## config.mk

```make
export PLATFORM = asap7
export DESIGN_NAME = encode_arbiter
export DESIGN_NICKNAME = d
export VERILOG_FILES = /design/src/rtl/router_pkg.sv /design/src/rtl/rr_pick16.sv /design/src/rtl/encode_arbiter.sv
export SDC_FILE = /design/constraint.sdc
export NUM_CORES = 1
export LEC_CHECK = 0
export BUFFER_PORTS_ARGS = -buffer_cell BUFx2_ASAP7_75t_R
export CAP_MARGIN = 0
export CORE_MARGIN = 1.5
export CORE_UTILIZATION = 45
export CORNER = TC
export DETAILED_ROUTE_END_ITERATION = 16
export GPL_TIMING_DRIVEN = 0
export PLACE_DENSITY = 0.67
export SYNTH_ARGS = -nofsm -noshare
export SYNTH_HDL_FRONTEND = slang
export SYNTH_HIERARCHICAL = 1
export SYNTH_MINIMUM_KEEP_SIZE = 0
export SYNTH_SLANG_ARGS = --single-unit
```

## constraint.sdc

```tcl
# times in ps, capacitances in fF
create_clock -name clk -period 620 [get_ports clk]
set_input_delay 93 -clock clk [delete_from_list [all_inputs] [get_ports clk]]
set_output_delay 93 -clock clk [all_outputs]
set_load 2 [all_outputs]
```

## src/rtl/router_pkg.sv

```systemverilog
// Shared router definitions: lane count, arbiter FSM states and the idle
// output lane value used by every output-port arbiter.
package router_pkg;

  localparam int unsigned N_SRC = 16;
  localparam int unsigned SRC_W = 4;
  localparam int unsigned CNT_W = 4;

  typedef enum logic [1:0] {
    IDLE = 2'd0,
    XFER = 2'd1,
    GAP  = 2'd2
  } arb_state_e;

  typedef struct packed {
    logic frame_n;
    logic valid_n;
    logic data;
  } lane_t;

  localparam lane_t IDLE_LANE = '{frame_n: 1'b1, valid_n: 1'b1, data: 1'b0};

  function automatic logic [N_SRC-1:0] src_onehot(input logic [SRC_W-1:0] idx);
    return N_SRC'(1) << idx;
  endfunction

endpackage

```

## src/rtl/rr_pick16.sv

```systemverilog
// Combinational round-robin picker: first set request searching upward from
// last+1 and wrapping 15->0; shared by all output-port arbiters.
module rr_pick16
  import router_pkg::*;
(
  input  logic [N_SRC-1:0] req,
  input  logic [SRC_W-1:0] last,
  output logic             any,
  output logic [SRC_W-1:0] idx,
  output logic [N_SRC-1:0] onehot
);

  logic             found;
  logic [SRC_W-1:0] cand;

  // i = N_SRC wraps back to last itself, so it is the lowest priority
  always_comb begin
    found = 1'b0;
    idx   = '0;
    cand  = '0;
    for (int unsigned i = 1; i <= N_SRC; i++) begin
      cand = last + SRC_W'(i);
      if (!found && req[cand]) begin
        found = 1'b1;
        idx   = cand;
      end
    end
  end

  assign any    = found;
  assign onehot = found ? src_onehot(idx) : '0;

endmodule

```

## src/rtl/encode_arbiter.sv

```systemverilog
// Output-port arbiter: round-robin grants one of 16 source lanes for a whole
// packet and re-serialises its frame/valid/data with one registered cycle.
module encode_arbiter
  import router_pkg::*;
#(
  parameter int unsigned GAP_CYCLES    = 1,
  parameter int unsigned START_TIMEOUT = 8
) (
  input  logic             clk,
  input  logic             rst_n,
  input  logic [N_SRC-1:0] request_i,
  input  logic [N_SRC-1:0] frame_i,
  input  logic [N_SRC-1:0] valid_i,
  input  logic [N_SRC-1:0] din_i,
  output logic             frameo_n,
  output logic             valido_n,
  output logic             dout,
  output logic [N_SRC-1:0] grant_o,
  output logic [SRC_W-1:0] src_o,
  output logic             busy_o,
  output logic             err_o
);

  localparam logic [CNT_W-1:0] TO_LAST  = CNT_W'(START_TIMEOUT - 1);
  localparam logic [CNT_W-1:0] GAP_LAST = CNT_W'(GAP_CYCLES - 1);

  arb_state_e       state_q,   state_d;
  lane_t            out_q,     out_d;
  logic [N_SRC-1:0] grant_q,   grant_d;
  logic [SRC_W-1:0] src_q,     src_d;
  logic [SRC_W-1:0] last_q,    last_d;
  logic             started_q, started_d;
  logic [CNT_W-1:0] tcnt_q,    tcnt_d;
  logic [CNT_W-1:0] gcnt_q,    gcnt_d;
  logic             busy_q,    busy_d;
  logic             err_q,     err_d;

  logic             pick_any;
  logic [SRC_W-1:0] pick_idx;
  logic [N_SRC-1:0] pick_onehot;

  rr_pick16 u_pick (
    .req    (request_i),
    .last   (last_q),
    .any    (pick_any),
    .idx    (pick_idx),
    .onehot (pick_onehot)
  );

  always_ff @(posedge clk or negedge rst_n) begin
    if (!rst_n) begin
      state_q   <= IDLE;
      out_q     <= IDLE_LANE;
      grant_q   <= '0;
      src_q     <= '0;
      last_q    <= SRC_W'(N_SRC - 1);
      started_q <= 1'b0;
      tcnt_q    <= '0;
      gcnt_q    <= '0;
      busy_q    <= 1'b0;
      err_q     <= 1'b0;
    end else begin
      state_q   <= state_d;
      out_q     <= out_d;
      grant_q   <= grant_d;
      src_q     <= src_d;
      last_q    <= last_d;
      started_q <= started_d;
      tcnt_q    <= tcnt_d;
      gcnt_q    <= gcnt_d;
      busy_q    <= busy_d;
      err_q     <= err_d;
    end
  end

  // Only the granted lane is ever read, and abort is tested before its
  // frame/valid/data so unrequested (possibly X) lanes never reach the pins.
  always_comb begin
    state_d   = state_q;
    out_d     = IDLE_LANE;
    grant_d   = grant_q;
    src_d     = src_q;
    last_d    = last_q;
    started_d = started_q;
    tcnt_d    = tcnt_q;
    gcnt_d    = gcnt_q;
    err_d     = 1'b0;

    case (state_q)
      IDLE: begin
        if (pick_any) begin
          grant_d   = pick_onehot;
          src_d     = pick_idx;
          last_d    = pick_idx;
          started_d = 1'b0;
          tcnt_d    = '0;
          state_d   = XFER;
        end
      end

      XFER: begin
        if (!request_i[src_q]) begin
          err_d   = 1'b1;
          grant_d = '0;
          gcnt_d  = '0;
          state_d = GAP;
        end else if (!started_q && (tcnt_q == TO_LAST)) begin
          err_d   = 1'b1;
          grant_d = '0;
          gcnt_d  = '0;
          state_d = GAP;
        end else begin
          out_d.frame_n = frame_i[src_q];
          out_d.valid_n = valid_i[src_q];
          out_d.data    = din_i[src_q];
          if (!frame_i[src_q]) begin
            started_d = 1'b1;
          end
          if (started_q && frame_i[src_q]) begin
            grant_d = '0;
            gcnt_d  = '0;
            state_d = GAP;
          end
          if (tcnt_q != '1) begin
            tcnt_d = tcnt_q + CNT_W'(1);
          end
        end
      end

      GAP: begin
        if (gcnt_q >= GAP_LAST) begin
          state_d = IDLE;
        end else begin
          gcnt_d = gcnt_q + CNT_W'(1);
        end
      end

      default: begin
        state_d = IDLE;
      end
    endcase

    busy_d = (state_d != IDLE);
  end

  assign frameo_n = out_q.frame_n;
  assign valido_n = out_q.valid_n;
  assign dout     = out_q.data;
  assign grant_o  = grant_q;
  assign src_o    = src_q;
  assign busy_o   = busy_q;
  assign err_o    = err_q;

endmodule
```

==> impl_metrics.toml, run 1 <==
[run_status]
status = "complete, no violations"

[clock_tree]
cts_tree = "built"
ctsResizeCount = 0
clkTransAtPathRegs_ps = 22
cts_inserted_buffers = 5
cts.sinks = 36
root_buffer = "BUFx4"
cts-hold-fix-buffers = 0
ctsLongestPathBuffers = 2
clock_latency_ps = 55
h-tree-depth = 2

[sta]
finalSetupTns_ps = 0
finalHoldViolCount = 0
whs_ps = 56.5
worstMarginPinSlew_ps = 165
finalWorstSetupSlack_ps = 15.7
finClkSkew_ps = 3.17
max_freq_mhz = 1650
finalCriticalPeriod_ps = 604
drv_slew = 0
period_share_pct = 97.5
finalSetupViolations = 0
max-slew-margin-rel_pct = 48.4

[detailed_routing]
wl_m4_um = 242
wire_per_inst_um = 2.10
drt-pass1-iter-count = 6
drc = 0
drt_iter0_markers = 145
m2Wirelength_um = 707
vias = 6507
vias_per_cell = 7.47
drt-total-wl_mm = 1.83
ant_nets = 0
route.m3.wl_um = 831

[logic_synthesis]
synth_area_leader_cell = "DFFASRHQNx1"
synthArstFlopShare_pct = 100
yosysTopAreaCellShare_pct = 19.0
ys_warn_count = 33
seq_area_frac_synth_pct = 19.0
yosys_most_used_dff = "DFFASRHQNx1"
ys_ff_latch = 36
ys_top_cells_by_area = "DFFASRHQNx1 19%, OA211x2 12%, NAND2x1 8.8%, AND2x2 6.9%, INVx1 4.4%"
syn_area_per_cell_um2 = 0.112
syn_area_um2 = 72.0
syn_inst = 644
yosysUniqueCellTypes = 47

[floorplan]
io_pins = 91
core_um2 = 156
dieWidth_um = 15.6
die_height_um = 15.6
die-area_um2 = 245
initial_utilization_pct = 46.1
row_count = 46

[global_route]
grtUsagem3_pct = 16.8
grt_overflow_total = 0
top_usage_layer = "M2"
grt_max_degree = 37
use_m2_pct = 20.9
grt_pass1_vias = 5928
grt_usage_pct = 8.77
grt_util_m4_pct = 3.42
grt_pass1_wl_mm = 2.88

[placed_design]
dp_hpwl_mm = 1.53
dpl_worst_slack_ps = 9.59
portBuffers = 90
gp_congestion = 0.579
dp.cells = 861

[critical_path]
cpPeakStageDelay_ps = 67
crit_cells = 17
r2r_start = "last_q[0]$_DFFE_PN1P_"
r2r_slack_ps = 16
crit_buf_inv = 6
critPathRequiredTime_ps = 659
path_class = "flop to flop"
slowest_stage = "DFFASRHQNx1"
critPathTopFamily = "compound AO/OA/AOI/OAI gates"
arrival_ps = 643
reg2reg_depth = 17
critPathMaxFanout = 10
crit_chain = "INVx1 > BUFx3 > INVx2 > BUFx2 > OA211x2 > OA33x2 > OA211x2 > BUFx3 > AND3x1 > BUFx3 > AND4x1 > OR5x1 > AOI22x1 > AND2x2 > AND2x2 > OR2x2 > OA211x2"
rr_endpoint = "grant_o[1]$_DFFE_PN0P_"
end_kind = "flop"
startpoint_type = "flop"

[cells_and_area]
drive_gt1_share_pct = 44.9
nNetsFinal = 844
area_delta_synth_final_pct = 16.7
final_cells = 871
insertedDiodeCount = 0

[min_path]
hold_end = "last_q[1]$_DFFE_PN1P_"
hp-start = "last_q[1]$_DFFE_PN1P_"
hold-path-cell-count = 1
hp-class = "flop to flop"

[job]
max_cap_violations = 0
through the flow:
stage / util (%) / instance area (um^2)
2_1_floorplan: - / 73.5
3_3_place_gp: 52.9 / 82.7
3_5_place_dp: 52.9 / 82.7
4_1_cts: 53.6 / 83.8
5_1_grt: 53.8 / 84.0
6_report: 53.8 / 84.0
area by class of cell:
type	count	area [um^2]
Inverter	79	3.56
Clock buffer	8	1.09
Timing Repair Buffer	92	6.74
Tie cell	36	1.57
Tap cell	92	2.68
Sequential cell	36	13.6
Fill cell	880	72.3
Buffer	37	3.47
Multi-Input combinational cell	491	51.2
placed cells by master (no fill, tap or decap), types with 6 or more instances in the layout:
cell type / n
AND2x2: 57
AND3x1: 27
AND4x1: 18
AO21x1: 34
AOI22x1: 7
BUFx2: 110
BUFx3: 12
BUFx6f: 6
DFFASRHQNx1: 36
INVx1: 73
NAND2x1: 72
NOR2x1: 25
OA211x2: 76
OA21x2: 15
OAI21x1: 21
OR2x2: 22
OR3x1: 35
OR4x1: 9
TIEHIx1: 36
XNOR2x2: 10
Yosys cell counts (3+ instances only):
cell / instances
DFFASRHQNx1: 36
AO22x1: 3
BUFx3: 10
AO21x1: 34
OR4x1: 9
OR5x1: 3
OR2x2: 22
OA21x2: 15
OA22x2: 5
NAND3x1: 5
OA211x2: 76
XNOR2x2: 10
AOI21x1: 5
NOR2x1: 25
INVx2: 5
AO31x2: 3
AND4x1: 18
INVx1: 73
BUFx2: 20
OA33x2: 4
OAI22x1: 5
OAI21x1: 21
NAND2x1: 72
OR3x1: 35
AND2x2: 57
AOI22x1: 7
AND3x1: 27
BUFx6f: 6
NOR3x1: 4
AO221x1: 5
registers in the layout, indices dropped and copies added (netlist names):
register / cells
grant_o: 16
state_q: 2
src_o: 4
busy_o: 1
dout: 1
err_o: 1
frameo_n: 1
last_q: 4
tcnt_q: 4
valido_n: 1
started_q: 1
how the worst max path moves through the flow:
stage | start | end | slack, ps
floorplan | last_q[1]$_DFFE_PN1P_ | grant_o[1]$_DFFE_PN0P_ | 58
global placement | last_q[3]$_DFFE_PN1P_ | grant_o[1]$_DFFE_PN0P_ | 10
detailed placement | last_q[1]$_DFFE_PN1P_ | grant_o[1]$_DFFE_PN0P_ | 10
CTS | last_q[3]$_DFFE_PN1P_ | grant_o[1]$_DFFE_PN0P_ | 4
global route | last_q[0]$_DFFE_PN1P_ | grant_o[1]$_DFFE_PN0P_ | -0.05
finish | last_q[0]$_DFFE_PN1P_ | grant_o[1]$_DFFE_PN0P_ | 16
routing by layer:
| layer | up-vias | part of all wire [%] |
|---|---|---|
| M1 | 2519 | - |
| M2 | 3467 | 39 |
| M3 | 485 | 45 |
| M4 | 36 | 13 |
| M5 | 0 | 2.7 |
| M6 | 0 | 0 |
| M7 | - | 0 |
cell families (layout without fill, tap and decap cells):
| group | Yosys count | count (layout) | share of synthesized area [%] |
|---|---|---|---|
| AND/OR/NAND/NOR | 285 | 285 | 36.6 |
| AO/OA/AOI/OAI | 194 | 194 | 31.9 |
| flip-flops | 36 | 36 | 19.0 |
| XOR/XNOR | 12 | 12 | 2.67 |
| other | 1 | 36 | 0.0608 |
| buffers and inverters | 116 | 216 | 9.76 |
repair_timing:
action	CTS	global route
endpoints found under the hold margin	0	0
setup buffers	0	2
endpoints found under the setup margin	0	3
Power of run 1 is left out: the tool's default activity adds up to more than one toggle a clock period on the data nets, which glitch-free logic cannot reach.
==> run 2, diff against run 1 <==
Settings changed: CORE_MARGIN 1.5 to unset, RECOVER_POWER set to 50.
==> run 2 against run 1 <==
  * First-iteration DRC count is 32% higher
  * Die area is 12% lower
  * Sequential share of layout area is 0.081 points lower
  * Worst setup slack better by 0.19 ps
==> impl_metrics.toml, run 2 (synthesis gave the netlist of run 1 again) <==
[min_path]
hold_end = "last_q[2]$_DFFE_PN1P_"
hp-class = "flop to flop"
hold-path-cell-count = 1
hp-start = "last_q[2]$_DFFE_PN1P_"

[detailed_routing]
vias_per_cell = 7.40
drt_iter0_markers = 191
drt-total-wl_mm = 1.79
drt-pass1-iter-count = 4
drc = 0
ant_nets = 0
vias = 6488
wire_per_inst_um = 2.05

[clock_tree]
root_buffer = "BUFx4"
clkTransAtPathRegs_ps = 21
clock_latency_ps = 55
cts.sinks = 36
cts_tree = "built"
cts_inserted_buffers = 5
cts-hold-fix-buffers = 0
h-tree-depth = 2
ctsLongestPathBuffers = 2

[placed_design]
placed_cell_area_um2 = 82.7
gp_congestion = 0.597
dp_hpwl_mm = 1.50
portBuffers = 90

[floorplan]
io_pins = 91
core_um2 = 156
dieWidth_um = 14.6
die-area_um2 = 215
row_count = 46
die_height_um = 14.6
initial_utilization_pct = 46.1

[cells_and_area]
final_cell_mix = "111 x BUFx2, 76 x OA211x2, 73 x INVx1, 72 x NAND2x1, 57 x AND2x2"
area_delta_synth_final_pct = 17.3
insertedDiodeCount = 0
layout_commonest_cell = "BUFx2"
design_area_um2 = 84.4
largest_reg_flops = 16
drive_gt1_share_pct = 45.6
nNetsFinal = 851

[critical_path]
r2r_slack_ps = 16
rr_endpoint = "grant_o[1]$_DFFE_PN0P_"
startpoint_type = "flop"
critPathRequiredTime_ps = 669
r2r_start = "last_q[1]$_DFFE_PN1P_"
end_kind = "flop"
crit_top_cell = "AND2x2"
crit_start = "last_q[1]$_DFFE_PN1P_"
arrival_ps = 654
path_class = "flop to flop"
cpPeakStageDelay_ps = 63
slowest_stage = "DFFASRHQNx1"
critPathMaxFanout = 10
reg2reg_depth = 17
crit_chain = "INVx1 > BUFx6f > BUFx3 > NAND2x1 > XNOR2x2 > AND2x2 > AOI22x1 > AND3x2 > AND3x1 > BUFx3 > AND3x1 > AND4x1 > AOI211x1 > AND2x2 > AND2x2 > OR2x2 > OA211x2"

[global_route]
grt_pass1_vias = 5853
grt_max_degree = 37
grt_pass1_wl_mm = 2.85
grt_overflow_total = 0
grt_usage_pct = 10.1

[sta]
finalHoldViolCount = 0
finalSetupViolations = 0
drv_slew = 0
worstMarginPinSlew_ps = 170
finalSetupTns_ps = 0
max-slew-margin-rel_pct = 47.0
finalCriticalPeriod_ps = 604
max_freq_mhz = 1660
period_share_pct = 97.4
finClkSkew_ps = 3.42

[job]
max_cap_violations = 0

[run_status]
status = "complete, no violations"
run 2: layer usage:
metal	up-vias	track usage (%)	wire [um]	part of all wire, %
M7	-	0	0	0
M6	0	0	0	0
M5	0	1.20	29	1.6
M4	30	3.35	219	12
M3	449	19.7	850	47
M2	3477	24.7	695	39
M1	2532	-	-	-
run 2: layout make-up:
type                            count  area [um^2]
Fill cell                         913         71.8
Multi-Input combinational cell    491         51.3
Sequential cell                    36         13.6
Timing Repair Buffer               99         7.35
Inverter                           79         3.57
Buffer                             37         3.50
Tap cell                           92         2.68
Tie cell                           36         1.57
Clock buffer                        7        0.787
run 2: per-stage QoR:
step / utilization, % / setup slack [ps] / std cells / hold slack [ps]
floorplan: - / 57.9 / 679 / 55.1
global placement: 52.9 / 8.87 / 861 / 57.3
detailed placement: 52.9 / 9.93 / 861 / 57.1
CTS: 53.5 / 1.67 / 868 / 56.6
global route: 54.0 / -0.682 / 877 / 57.7
finish: 54.0 / 15.8 / 877 / 56.9
run 2: how the worst max path moves through the flow:
| stage | to | cells past startpoint |
|---|---|---|
| 2_1_floorplan | grant_o[1]$_DFFE_PN0P_ | 17 |
| 5_1_grt | grant_o[1]$_DFFE_PN0P_ | 17 |
| 6_report | grant_o[1]$_DFFE_PN0P_ | 17 |
| 3_5_place_dp | grant_o[1]$_DFFE_PN0P_ | 15 |
| 4_1_cts | grant_o[1]$_DFFE_PN0P_ | 15 |
| 3_3_place_gp | grant_o[1]$_DFFE_PN0P_ | 15 |
run 2: critical path: cells and delay by family, from the launching register on:
kind	cells	cell delay, ps
DFF	1	63
xor gates and xnor gates	1	49
AOI/OAI and AO/OA	3	101
and+or+nand+nor	9	277
buffers and inverters	4	99
run 2: repair_timing:
item / CTS / global route
endpoints found under the setup margin: 0 / 5
resized for setup: 0 / 4
setup buffers: 0 / 9
Power of run 2 is left out for the same reason.
